## src/rtl/flash_loader.sv

```systemverilog
// Boot-time copier: streams bytes out of an SPI flash with a plain READ (0x03) command
// and writes them as little-endian 32-bit words into RAM through the ramio write port.
// done rises once the whole image is in RAM and stays high until reset.
module flash_loader #(
  parameter int unsigned StartupWaitCycles      = 500_000,
  parameter int unsigned FlashTransferByteCount = 4096,
  parameter logic [23:0] FlashStartAddress      = 24'h0,
  parameter logic [31:0] RamStartAddress        = 32'h0
) (
  input  logic        clk,
  input  logic        rst_n,
  output logic        flash_clk,
  input  logic        flash_miso,
  output logic        flash_mosi,
  output logic        flash_cs_n,
  output logic        ramio_enable,
  output logic [1:0]  ramio_write_type,
  output logic [31:0] ramio_address,
  output logic [31:0] ramio_data_in,
  input  logic        ramio_busy,
  output logic        done
);

  localparam int unsigned WordCount = FlashTransferByteCount / 4;
  localparam int unsigned WordW     = (WordCount > 1) ? $clog2(WordCount) : 1;
  localparam int unsigned StartW    = (StartupWaitCycles > 0) ? $clog2(StartupWaitCycles + 1) : 1;
  localparam int unsigned BitW      = $clog2(32);

  localparam logic [StartW-1:0] StartLast = StartW'(StartupWaitCycles);
  localparam logic [WordW-1:0]  WordLast  = WordW'(WordCount - 1);
  // Command byte followed by the 24-bit address, sent as one 32-bit MSB-first stream.
  localparam logic [31:0]       Header    = {8'h03, FlashStartAddress};

  typedef enum logic [2:0] {
    StStartup,
    StSendCmd,
    StSendAddr,
    StReadWord,
    StWriteRam,
    StWaitRam,
    StDone
  } state_e;

  state_e            state_q;
  logic [StartW-1:0] start_cnt_q;
  logic [BitW-1:0]   bit_cnt_q;
  logic [WordW-1:0]  word_cnt_q;
  logic              phase_q;
  logic [31:0]       tx_q;
  logic [31:0]       rx_q;

  logic [31:0] rx_next;
  logic [31:0] word_le;

  // Flash bytes arrive MSB first; the first byte of a word ends up in the top byte of
  // rx_next and is swapped down to [7:0] for the little-endian RAM image.
  assign rx_next = {rx_q[30:0], flash_miso};
  assign word_le = {rx_next[7:0], rx_next[15:8], rx_next[23:16], rx_next[31:24]};

  // Copy sequencer: SPI bit engine, RAM handshake and all registered outputs.
  always_ff @(posedge clk or negedge rst_n) begin
    if (!rst_n) begin
      state_q          <= StStartup;
      start_cnt_q      <= '0;
      bit_cnt_q        <= '0;
      word_cnt_q       <= '0;
      phase_q          <= 1'b0;
      tx_q             <= '0;
      rx_q             <= '0;
      flash_cs_n       <= 1'b1;
      flash_clk        <= 1'b0;
      flash_mosi       <= 1'b0;
      ramio_enable     <= 1'b0;
      ramio_write_type <= 2'b00;
      ramio_address    <= RamStartAddress;
      ramio_data_in    <= '0;
      done             <= 1'b0;
    end else begin
      unique case (state_q)
        StStartup: begin
          if (start_cnt_q == StartLast) begin
            state_q    <= StSendCmd;
            flash_cs_n <= 1'b0;
            tx_q       <= Header;
            flash_mosi <= Header[31];
            phase_q    <= 1'b0;
            bit_cnt_q  <= '0;
          end else begin
            start_cnt_q <= start_cnt_q + StartW'(1);
          end
        end

        StSendCmd, StSendAddr, StReadWord: begin
          if (!phase_q) begin
            flash_clk <= 1'b1;
            phase_q   <= 1'b1;
          end else begin
            // End of high phase: sample miso, drop the clock, present the next bit.
            flash_clk  <= 1'b0;
            phase_q    <= 1'b0;
            bit_cnt_q  <= bit_cnt_q + BitW'(1);
            tx_q       <= {tx_q[30:0], 1'b0};
            flash_mosi <= tx_q[30];
            if (state_q == StSendCmd) begin
              if (bit_cnt_q == BitW'(7)) begin
                state_q   <= StSendAddr;
                bit_cnt_q <= '0;
              end
            end else if (state_q == StSendAddr) begin
              if (bit_cnt_q == BitW'(23)) begin
                state_q    <= StReadWord;
                bit_cnt_q  <= '0;
                flash_mosi <= 1'b0;
              end
            end else begin
              flash_mosi <= 1'b0;
              rx_q       <= rx_next;
              if (bit_cnt_q == BitW'(31)) begin
                state_q       <= StWriteRam;
                bit_cnt_q     <= '0;
                ramio_data_in <= word_le;
              end
            end
          end
        end

        StWriteRam: begin
          if (!ramio_busy) begin
            ramio_enable     <= 1'b1;
            ramio_write_type <= 2'b11;
            state_q          <= StWaitRam;
          end
        end

        StWaitRam: begin
          ramio_enable     <= 1'b0;
          ramio_write_type <= 2'b00;
          if (!ramio_busy) begin
            ramio_address <= ramio_address + 32'd4;
            if (word_cnt_q == WordLast) begin
              state_q    <= StDone;
              flash_cs_n <= 1'b1;
              flash_clk  <= 1'b0;
            end else begin
              // cs_n stays low so the flash keeps streaming from where it paused.
              word_cnt_q <= word_cnt_q + WordW'(1);
              state_q    <= StReadWord;
              phase_q    <= 1'b0;
            end
          end
        end

        StDone: begin
          done <= 1'b1;
        end

        default: begin
          state_q <= StStartup;
        end
      endcase
    end
  end

endmodule

```

## config.mk

```make
export PLATFORM = asap7
export DESIGN_NAME = flash_loader
export DESIGN_NICKNAME = d
export VERILOG_FILES = /design/src/rtl/flash_loader.sv
export SDC_FILE = /design/constraint.sdc
export NUM_CORES = 1
export LEC_CHECK = 0
export BUFFER_PORTS_ARGS = -buffer_cell BUFx3_ASAP7_75t_R
export CAP_MARGIN = 30
export CORE_ASPECT_RATIO = 1.5
export CORE_MARGIN = 1
export CORE_UTILIZATION = 59
export CORNER = TC
export DETAILED_ROUTE_END_ITERATION = 10
export PLACE_DENSITY = 0.81
export SETUP_SLACK_MARGIN = 10.0
export SYNTH_ARGS = -nofsm -noshare
export SYNTH_HDL_FRONTEND = slang
export SYNTH_SLANG_ARGS = --single-unit
```

## constraint.sdc

```tcl
# times in ps, capacitances in fF
create_clock -name clk -period 388 [get_ports clk]
set_input_delay 19.4 -clock clk [delete_from_list [all_inputs] [get_ports clk]]
set_output_delay 19.4 -clock clk [all_outputs]
set_load 1 [all_outputs]
```

After elaboration in Yosys (flattened, before gate mapping)
Index checks and enable logic that the tools add are counted.
{"block": "totals", "out_inout_bits": 71, "input_bits": 4, "regBits": 171, "word_cells": 105}
{"block": "classes", "bitwise_logic": 6, "n_addsub": 4, "n_mux": 42, "n_eq_ne": 20, "n_reduce_logical": 18}
{"op": "31-bit two-way mux", "n": 2}
{"op": "31-bit one-hot mux with 2 select lines", "n": 1}
{"op": "5-bit two-way mux", "n": 7}
{"op": "32-bit by 3-bit adder with 32-bit output (second input constant)", "n": 1}
{"op": "3-bit two-way mux", "n": 10}
{"op": "19-bit by 1-bit adder with 19-bit output (second input constant)", "n": 1}
{"op": "19-bit equality test (second input constant)", "n": 1}
{"op": "3-bit one-hot mux with 5 select lines", "n": 1}
{"op": "1-bit two-way mux", "n": 13}
{"op": "2-bit inequality test (second input constant)", "n": 6}
{"op": "4-bit AND reduction", "n": 3}
{"op": "10-bit by 1-bit adder with 10-bit output (second input constant)", "n": 1}
{"op": "10-bit equality test (second input constant)", "n": 1}
{"op": "5-bit equality test (second input constant)", "n": 2}
{"op": "5-bit one-hot mux with 2 select lines", "n": 1}
{"op": "3-bit equality test (second input constant)", "n": 3}
{"op": "3-bit AND reduction", "n": 3}
{"op": "4-bit inequality test (second input constant)", "n": 2}
{"op": "1-bit one-hot mux with 2 select lines", "n": 4}
{"op": "8-bit AND reduction", "n": 1}
{"op": "2-bit nonzero test", "n": 4}
{"op": "3-bit by 2-bit equality test with 1-bit output (second input constant)", "n": 2}
{"op": "1-bit NOT", "n": 6}
{"op": "2-bit AND reduction", "n": 3}
{"op": "11 further kinds", "n": 11}

Depth between registers and ports, before layout
Gate-level depths: netlist of run 1.
{"block": "logic_depth", "depth_word": 6, "mapped_depth": 10, "ltp_nobuf": 6}

Worst setup path before layout of run 1
No wires, ideal clock.
{"block": "synth_path", "path_kind": "register to register", "start": "register ramio_address[6]", "end": "register ramio_address[31]", "t_arrival_ps": 333.7, "stages_incl_launch_ff": 7, "setup_ps": 24.6, "required_ps": 363.4, "setup_slack_ps": 29.7, "path_buffers": 0, "period_less_slack_ps": 358.3, "path_cell_list": "DFFASRHQNx1 > OR5x1 > OR5x1 > OR4x1 > OR3x1 > OR3x1 > XNOR2x1"}
{"block": "synth_between", "elab_chain_len": 1}
{"element": "start: declaration", "line": "18", "text": "output logic [31:0] ramio_address,"}
{"element": "start signal: assignment", "line": "75", "text": "ramio_address <= RamStartAddress;"}
{"element": "start signal: assignment", "line": "139", "text": "ramio_address <= ramio_address + 32'd4;"}
{"element": "32-bit by 3-bit adder with 32-bit output", "line": "139"}
Every way passes these cells.
A chain may end at the register's enable or synchronous reset.

Final worst setup path of run 1
{"block": "layout_path", "start": "register ramio_address[3]", "end": "register ramio_address[31]"}
The elaborated chain is that of the path after synthesis.

==> results.ini, run 1 <==
[drt]
m3RoutedLength_um = 953
wire_per_inst_um = 1.730
detail_route.wirelength_mm = 1.676
drt_first_iter_violations = 94
detailedRoute.firstPassIterationCount = 2
drcViolationCount = 0
drt-m2-wl_um = 530
routed-via-count = 6289
drtAntennaViolNets = 0
avgViaCountPerCell = 6.490
m4WireLength_um = 136

[timing]
final_hold_viol_count = 0
grt_setup_unrepaired = false
worst_slew_pin_slew_ps = 125.3
clock.fmax_mhz = 2725
period_minus_slack_ps = 367.0
timing.setup.tns_ps = 0
drv_slew = 0
relSlewSlack_pct = 60.84
skew_ps = 11.17
hold_ws_ps = 6.299
fin_crit_sh_pct = 94.58
setup_viol_count_final = 0
final.setup.worst_slack_ps = 21.02

[logic_synthesis]
synth.yosys.seq_area_share_pct = 55.68
yosys.cell_types.count = 29
synthesis.instances = 608
async_flop_share_pct = 100.0
yosysWarnings = 1
ys_ff_latch = 143
synthFlopType = DFFASRHQNx1
synthesized_area_per_cell_um2 = 0.1601
syn-cell-area_um2 = 97.35

[floorplanning]
num_rows = 57
die-height_um = 17.73
initial_core_util_pct = 60.69
die-width_um = 12.49
pin_count = 75
placeableCoreArea_um2 = 160.4
die-area_um2 = 221.4

[finish]
number_of_inserted_diodes = 0
post_route_cells_drive_above_1_share_pct = 31.46
area.growth.synth_to_final_pct = 21.94
design.final.nets = 848
most-common-layout-cells = 143 x DFFASRHQNx1, 143 x TIEHIx1, 86 x BUFx3
fillers = 776

[setup_path]
data_required_time_at_the_worst_endpoint_ps = 449
setup.worst_path.end_class = flip-flop
worstSetupPathType = flip-flop to flip-flop
arrival_ps = 428
setup.worst_path.start_class = flip-flop
crit_path_max_fanout = 9

[clock_tree]
clk_pin_slew_worst_paths_ps = 15
clock_tree.htree_level_count = 4
clk_root_buffer_cell = BUFx4
cts.sink_count = 143
clock_latency_ps = 86
tritoncts = built
cts.repair_timing.setup_buffer_count = 0
cts-buffers-inserted = 17
cts-root-to-sink-buffers = 2

[power]
vdd_drop_max_mv = 3.841
p_leak_nw = 93.87
powerDensity_nw_per_um2 = 6104

[global_route]
grt_overflow_total = 0
grt_pass1_wl_mm = 2.836
grt_max_degree = 61
vias_in_the_first_global_route = 6014
globalRouteTotalUtil_pct = 9.718

[placed_design]
globalplace.congestion = 0.5564
numPortBuffers = 72
dpl.hpwl_mm = 1.191
preCtsSetupSlack_ps = 21.71

[status]
status = finished, final reports clean

[hold_path]
min-delay-path-class = input port to flip-flop

[run]
cap_violations = 0

cell usage after synthesis, types with 3 or more instances:
cell type      n  area (um2)
OAI21x1       19       2.216
INVx1         83       3.630
AND2x2        46       4.024
AND4x1         5      0.5103
AOI21x1       38       4.432
OR2x2          9      0.7873
OA211x2        3      0.3499
AO32x1         3      0.3499
BUFx2         26       1.895
NAND2x1       39       3.412
NOR2x1        17       1.487
AND3x1        15       1.312
AO21x1         9      0.7873
OA21x2        35       3.572
OR3x1         32       2.799
XOR2x2        16       2.566
OR4x1         23       2.347
OR5x1         10       1.166
XNOR2x2       28       4.491
DFFASRHQNx1  143       54.21
cell type report:
cell class | count | area [um2] | area share (%)
inverters | 84 | 3.689 | 3.107
clock inverters | 8 | 0.6707 | 0.5650
flip-flops and latches | 143 | 54.21 | 45.66
tie cells | 145 | 6.342 | 5.343
multi-input cells | 352 | 37.38 | 31.49
clock buffers | 22 | 4.199 | 3.537
repair buffers | 101 | 8.894 | 7.492
well taps | 114 | 3.324 | 2.800
final timing paths:
check / from / end / slack, ps / cells after the start
max: ramio_address[3] / ramio_address[31] / 21 / 6
min: flash_miso / rx_q[0] / 6 / 5
max reg2reg: ramio_address[3] / ramio_address[31] / 21 / 6
min reg2reg: tx_q[29] / tx_q[30] / 51 / 1
max in group asynchronous: rst_n / state_q[2] / 324 / 5
min in group asynchronous: rst_n / ramio_address[21] / 7 / 5
power breakdown:
group | internal, W | switching, W | total (W)
registers | 0.000277 | 0.00000462 | 0.000281
logic | 0.0000158 | 0.0000284 | 0.0000442
clock network | 0.000230 | 0.000169 | 0.000399
total | 0.000523 | 0.000202 | 0.000725
worst max-delay path, cell delays in order, from the launching register on:
cell         delay, ps
DFFASRHQNx1         72
OR4x1               41
OR5x1               74
OR4x1               57
OR3x1               44
OR3x1               40
XNOR2x1             16
metal layers:
metal / share of wire [%] / up-vias / track usage, %
M7: 0 / - / 0
M6: 0 / 0 / 0
M5: 3.3 / 0 / 3.012
M4: 8.1 / 66 / 2.329
M3: 57 / 357 / 21.48
M2: 32 / 3564 / 20.52
M1: - / 2302 / -
repair_timing:
action                                  4_1_cts  5_1_grt
hold endpoints to repair                     64        0
endpoints found under the setup margin        0        0
hold buffers                                 12        0
flip-flops by register name, summed over array words and instances, names as in the netlist:
signal and cells:
bit_cnt_q 5, done 1, flash_clk 1, flash_cs_n 1, flash_mosi 1, phase_q 1, ramio_address 30, ramio_data_in 32
ramio_write_type 1, rx_q 31, start_cnt_q 19, state_q 3, tx_q 7, word_cnt_q 10
logic make-up after synthesis:
group / count (synthesis) / synth area share, %
flip-flops: 143 / 55.68
other: 2 / 0.08986
AO/OA/AOI/OAI: 109 / 12.36
AND/OR/NAND/NOR: 198 / 18.62
buffers and inverters: 111 / 5.826
XOR/XNOR: 45 / 7.428
metrics by stage:
stage,util [%],instance area [um2],power [W],cells
2_1_floorplan,-,103.6,0.0003091,751
4_1_cts,74.01,118.7,0.0007289,969
6_report,74.01,118.7,0.0007246,969
3_3_place_gp,70.37,112.9,0.0003285,927
5_1_grt,74.01,118.7,0.0007460,969
3_5_place_dp,70.37,112.9,0.0003292,927
Note: power is estimated with default switching activity, not from simulation.
==> inputs of run 2 (changes only) <==
--- a/config.mk
+++ b/config.mk
@@ -9,10 +9,10 @@
 export CAP_MARGIN = 30
 export CORE_ASPECT_RATIO = 1.5
 export CORE_MARGIN = 1
-export CORE_UTILIZATION = 59
+export CORE_UTILIZATION = 54
 export CORNER = TC
 export DETAILED_ROUTE_END_ITERATION = 10
-export PLACE_DENSITY = 0.81
+export PLACE_DENSITY = 0.78
 export SETUP_SLACK_MARGIN = 10.0
 export SYNTH_ARGS = -nofsm -noshare
 export SYNTH_HDL_FRONTEND = slang
==> constraint.sdc (replaced) <==
# times in ps, capacitances in fF
create_clock -name clk -period 330 [get_ports clk]
set_input_delay 16.5 -clock clk [delete_from_list [all_inputs] [get_ports clk]]
set_output_delay 16.5 -clock clk [all_outputs]
set_load 1 [all_outputs]
==> results.ini, run 2 (synthesis gave the netlist of run 1 again) <==
[placed_design]
placedCellCount = 965  ; was 927
dpl-instance-area_um2 = 116.1  ; was 112.9 um2
globalplace.congestion = 0.5563  ; was 0.5564
dpl.hpwl_mm = 1.252  ; was 1.191 mm
numPortBuffers = 72  ; unchanged

[drt]
wire_per_inst_um = 1.669  ; was 1.730 um
drcViolationCount = 0  ; unchanged
avgViaCountPerCell = 6.250  ; was 6.490
drtAntennaViolNets = 0  ; unchanged
routed-via-count = 6331  ; was 6289
drt-m2-wl_um = 551  ; was 530 um
m4WireLength_um = 121  ; was 136 um
detailedRoute.firstPassIterationCount = 4  ; was 2
detail_route.wirelength_mm = 1.691  ; was 1.676 mm
drt_first_iter_violations = 137  ; was 94
m3RoutedLength_um = 970  ; was 953 um

[finish]
post_route_cells_drive_above_1_share_pct = 34.94  ; was 31.46%
design.final.nets = 884  ; was 848
multi_input_area_um2 = 37.49  ; was 37.38 um2
utilization_pct = 69.84  ; was 74.01%
area.growth.synth_to_final_pct = 26.78  ; was 21.94%
largest_reg_flops = 32  ; unchanged
fillers = 845  ; was 776
post_layout_nonfiller_instances = 1013  ; was 969
most-common-layout-cells = 143 x DFFASRHQNx1, 143 x TIEHIx1, 121 x BUFx3  ; was 143 x DFFASRHQNx1, 143 x TIEHIx1, 86 x BUFx3
number_of_inserted_diodes = 0  ; unchanged
max_flop_register = ramio_data_in  ; unchanged
seq_area_um2 = 54.21  ; unchanged
fin_area_um2 = 123.4  ; was 118.7 um2
top_regs = ramio_data_in x32, rx_q x31, ramio_address x30  ; unchanged

[power]
powerDensity_nw_per_um2 = 6977  ; was 6104 nW/um2
p_leak_nw = 101.3  ; was 93.87 nW
vdd_drop_max_mv = 4.886  ; was 3.841 mV
total_power_w = 0.0008611  ; was 0.0007246 W

[global_route]
grt_overflow_total = 0  ; unchanged
vias_in_the_first_global_route = 6215  ; was 6014
grt_pass1_wl_mm = 2.867  ; was 2.836 mm
grt_max_degree = 53  ; was 61
globalRouteTotalUtil_pct = 9.039  ; was 9.718%

[floorplanning]
placeableCoreArea_um2 = 176.7  ; was 160.4 um2
die-width_um = 12.96  ; was 12.49 um
die-area_um2 = 239.1  ; was 221.4 um2
die-height_um = 18.44  ; was 17.73 um
num_rows = 60  ; was 57
pin_count = 75  ; unchanged
initial_core_util_pct = 55.09  ; was 60.69%

[clock_tree]
cts.sink_count = 143  ; unchanged
cts-root-to-sink-buffers = 2  ; unchanged
clk_pin_slew_worst_paths_ps = 16  ; was 15 ps
cts-buffers-inserted = 17  ; unchanged
clock_latency_ps = 85  ; was 86 ps
tritoncts = built  ; unchanged
clk_root_buffer_cell = BUFx4  ; unchanged
clock_tree.htree_level_count = 4  ; unchanged

[setup_path]
arrival_ps = 385  ; was 428 ps
setup.worst_path.end_class = flip-flop  ; unchanged
crit_path_max_fanout = 2  ; was 9
cell_depth_of_the_worst_flop_to_flop_path = 7  ; was 6
data_required_time_at_the_worst_endpoint_ps = 394  ; was 449 ps
worstSetupPathType = flip-flop to flip-flop  ; unchanged
setup.worst_path.start_class = flip-flop  ; unchanged

[timing]
skew_ps = 6.672  ; was 11.17 ps
fin_crit_sh_pct = 97.05  ; was 94.58%
grt_setup_unrepaired = true  ; was false
setup_viol_count_final = 0  ; unchanged
drv_slew = 0  ; unchanged
period_minus_slack_ps = 320.3  ; was 367.0 ps
final_hold_viol_count = 0  ; unchanged
worst_slew_pin_slew_ps = 252.6  ; was 125.3 ps
relSlewSlack_pct = 21.07  ; was 60.84%
timing.setup.tns_ps = 0  ; unchanged
clock.fmax_mhz = 3122  ; was 2725 MHz

[status]
status = finished, final reports clean  ; unchanged

[run]
cap_violations = 0  ; unchanged

[hold_path]
min-delay-path-class = input port to asynchronous set/reset pin  ; was input port to flip-flop

## run 2: cell count changes in the layout (fill, tap and decap cells not counted), moves of 2 or more
cell          previous run  this run
CKINVDCx6p67             0         2
INVx3                    5         3
CKINVDCx5p33             0         3
BUFx3                   86       121
OR4x1                   23        21
OR4x2                    0         2
BUFx2                   12        10
INVx6                    1         3
BUFx8                    3         0
BUFx6f                   2         4
## run 2: metal layers
layer / up-vias / track usage [%] / share of wire [%]
M1: 2376 / - / -
M2: 3580 / 18.55 / 33
M3: 312 / 20.41 / 57
M4: 63 / 2.410 / 7.2
M5: 0 / 2.630 / 2.8
M6: 0 / 0 / 0
M7: - / 0 / 0
## run 2: final timing paths
path | slack (ps) | end | from
setup / recovery | 10 | ramio_address[24] | ramio_address[16]
min in group clk | 6 | ramio_data_in[24] | flash_miso
hold reg to reg | 55 | tx_q[27] | tx_q[26]
max in group asynchronous | 154 | flash_cs_n | rst_n
setup reg to reg | 10 | ramio_address[24] | ramio_address[16]
hold / removal | 5 | ramio_data_in[30] | rst_n
## run 2: stage by stage
step           hold slack [ps]  setup WS [ps]
5_1_grt                  4.055          3.808
3_5_place_dp             43.04          9.763
6_report                 4.864          9.734
3_3_place_gp             42.88          13.91
4_1_cts                  2.006          9.752
2_1_floorplan           -10.17         -27.67
## run 2: power by group
part	leakage, nW	switching, W	internal (W)
sequential	22.3	0.00000474	0.000325
clock	6.96	0.000237	0.000240
combinational	72.1	0.0000343	0.0000204
## run 2: cell type report
type	count	area share, %
Tap cell	120	2.835
Inverter	84	3.001
Clock inverter	15	2.115
Timing Repair Buffer	137	9.888
Clock buffer	17	2.729
Sequential cell	143	43.92
Tie cell	145	5.139
Multi-Input combinational cell	352	30.37
## run 2: what timing repair did
item | 4_1_cts | 5_1_grt
setup buffers | 4 | 2
endpoints found under the hold margin | 55 | 0
resized for setup | 0 | 3
hold buffers | 10 | 0
endpoints found under the setup margin | 3 | 20
pin swaps | 7 | 6
## run 2: worst max-delay path, cell delays in order (launching register included)
cell	delay (ps)
DFFASRHQNx1	61
OR5x1	55
BUFx3	23
OR4x1	37
OR4x1	39
OR2x2	27
OR3x1	30
XNOR2x2	29
==> inputs of run 3 (changes only) <==
--- a/config.mk
+++ b/config.mk
@@ -9,10 +9,9 @@
 export CAP_MARGIN = 30
 export CORE_ASPECT_RATIO = 1.5
 export CORE_MARGIN = 1
-export CORE_UTILIZATION = 54
+export CORE_UTILIZATION = 28
 export CORNER = TC
 export DETAILED_ROUTE_END_ITERATION = 10
-export PLACE_DENSITY = 0.78
 export SETUP_SLACK_MARGIN = 10.0
 export SYNTH_ARGS = -nofsm -noshare
 export SYNTH_HDL_FRONTEND = slang
==> results.ini, run 3 (synthesis gave the netlist of run 1 again) <==
[drt]
detailedRoute.firstPassIterationCount = 3  ; was 4
avgViaCountPerCell = 5.803  ; was 6.250
detail_route.wirelength_mm = 1.816  ; was 1.691 mm
drt_first_iter_violations = 83  ; was 137
routed-via-count = 6209  ; was 6331
drcViolationCount = 0  ; unchanged
drtAntennaViolNets = 0  ; unchanged
wire_per_inst_um = 1.697  ; was 1.669 um

[finish]
max_flop_register = ramio_data_in  ; unchanged
post_route_cells_drive_above_1_share_pct = 35.59  ; was 34.94%
largest_reg_flops = 32  ; unchanged
multi_input_area_um2 = 37.49  ; unchanged
design.final.nets = 893  ; was 884
utilization_pct = 36.88  ; was 69.84%
most-common-layout-cells = 143 x DFFASRHQNx1, 143 x TIEHIx1, 129 x BUFx3  ; was 143 x DFFASRHQNx1, 143 x TIEHIx1, 121 x BUFx3
number_of_inserted_diodes = 0  ; unchanged
fillers = 1698  ; was 845
area.growth.synth_to_final_pct = 30.39  ; was 26.78%
top_regs = ramio_data_in x32, rx_q x31, ramio_address x30  ; unchanged
seq_area_um2 = 54.21  ; unchanged
post_layout_nonfiller_instances = 1070  ; was 1013

[timing]
fin_crit_sh_pct = 96.98  ; was 97.05%
grt_setup_unrepaired = true  ; unchanged
skew_ps = 12.18  ; was 6.672 ps
worst_slew_pin_slew_ps = 252.1  ; was 252.6 ps
relSlewSlack_pct = 21.22  ; was 21.07%
final_hold_viol_count = 0  ; unchanged
period_minus_slack_ps = 320.0  ; was 320.3 ps
setup_viol_count_final = 0  ; unchanged
clock.fmax_mhz = 3125  ; was 3122 MHz
drv_slew = 0  ; unchanged

[setup_path]
data_required_time_at_the_worst_endpoint_ps = 388  ; was 394 ps
worstSetupPathType = flip-flop to flip-flop  ; unchanged
setup.worst_path.end_class = flip-flop  ; unchanged
crit_path_max_fanout = 5  ; was 2
setup.worst_path.start_class = flip-flop  ; unchanged
arrival_ps = 378  ; was 385 ps

[clock_tree]
cts-buffers-inserted = 17  ; unchanged
cts.sink_count = 143  ; unchanged
clk_pin_slew_worst_paths_ps = 13  ; was 16 ps
clock_tree.htree_level_count = 4  ; unchanged
tritoncts = built  ; unchanged
clock_latency_ps = 82  ; was 85 ps
clk_root_buffer_cell = BUFx8  ; was BUFx4
cts-root-to-sink-buffers = 2  ; unchanged

[power]
vdd_drop_max_mv = 4.558  ; was 4.886 mV
powerDensity_nw_per_um2 = 8243  ; was 6977 nW/um2
p_leak_nw = 107.2  ; was 101.3 nW

[status]
status = finished, final reports clean  ; unchanged

[floorplanning]
die-area_um2 = 427.8  ; was 239.1 um2
die-width_um = 17.22  ; was 12.96 um
pin_count = 75  ; unchanged
num_rows = 84  ; was 60
placeableCoreArea_um2 = 344.1  ; was 176.7 um2
initial_core_util_pct = 28.29  ; was 55.09%
die-height_um = 24.84  ; was 18.44 um

[global_route]
globalRouteTotalUtil_pct = 5.419  ; was 9.039%
grt_pass1_wl_mm = 2.975  ; was 2.867 mm
grt_overflow_total = 0  ; unchanged
grt_max_degree = 50  ; was 53
vias_in_the_first_global_route = 5974  ; was 6215

[hold_path]
min-delay-path-class = input port to flip-flop  ; was input port to asynchronous set/reset pin

[placed_design]
numPortBuffers = 72  ; unchanged
globalplace.congestion = 0.5374  ; was 0.5563
placedCellCount = 1023  ; was 965
dpl.hpwl_mm = 1.307  ; was 1.252 mm

[run]
cap_violations = 0  ; unchanged

-- run 3: cell type report --
class                   instances  share of cell area [%]
clock buffers                  30                   5.582
clock inverters                 2                  0.1264
inverters                      84                   2.918
multi-input cells             352                   29.53
flip-flops and latches        143                   42.71
well taps                     168                   3.859
tie cells                     145                   4.997
repair buffers                146                   10.28
-- run 3: routing by layer --
layer  GRT usage [%]  wire length [um]  up-vias
M1                 -                 -     2394
M2             11.44               700     3558
M3             11.47               963      205
M4             1.562               100       52
M5             1.918                51        0
M6                 0                 0        0
M7                 0                 0        -
-- run 3: critical path, cell delays in order (launching register included) --
cell         delay (ps)
DFFASRHQNx1          62
OR4x1                40
OR5x1                64
OR4x1                48
OR3x1                32
BUFx3                22
OAI21x1              11
AND2x2               21
-- run 3: path summary, 6_finish.rpt --
path                                  startpoint           endpoint  slack [ps]  cells after the start
min in group asynchronous                  rst_n   ramio_data_in[7]          12                      5
worst min-delay path                  flash_miso            rx_q[0]           8                      5
worst max register to register  ramio_address[7]  ramio_address[30]          10                      7
max in group asynchronous                  rst_n           tx_q[24]         200                      5
worst min register to register          rx_q[27]           rx_q[28]          51                      1
worst max-delay path            ramio_address[7]  ramio_address[30]          10                      7
-- run 3: power breakdown --
part,leakage (nW),switching (W),total [W],internal (W)
logic,74.0,0.0000349,0.0000557,0.0000207
clock network,11.0,0.000218,0.000660,0.000442
registers,22.3,0.00000440,0.000331,0.000327
total,107,0.000257,0.00105,0.000789
-- run 3: repair_timing --
action | 4_1_cts | 5_1_grt
hold buffers | 10 | 0
endpoints found under the setup margin | 1 | 37
hold endpoints to repair | 53 | 0
setup buffers | 1 | 4
pin swaps | 4 | 8
resized for setup | 0 | 2
-- run 3: per-stage QoR --
| stage | power, W | setup TNS [ps] | hold slack, ps | setup WS, ps | instance area (um2) |
|---|---|---|---|---|---|
| after floorplan | 0.0003634 | -57.29 | -10.17 | -27.67 | 103.8 |
| after global placement | 0.0003901 | 0 | 41.39 | 10.04 | 118.5 |
| after detailed placement | 0.0003904 | 0 | 41.60 | 6.829 | 118.5 |
| after CTS | 0.001057 | 0 | 4.751 | 10.95 | 126.6 |
| after global routing | 0.001078 | 0 | 5.308 | 1.056 | 126.9 |
| final | 0.001046 | 0 | 8.115 | 9.979 | 126.9 |
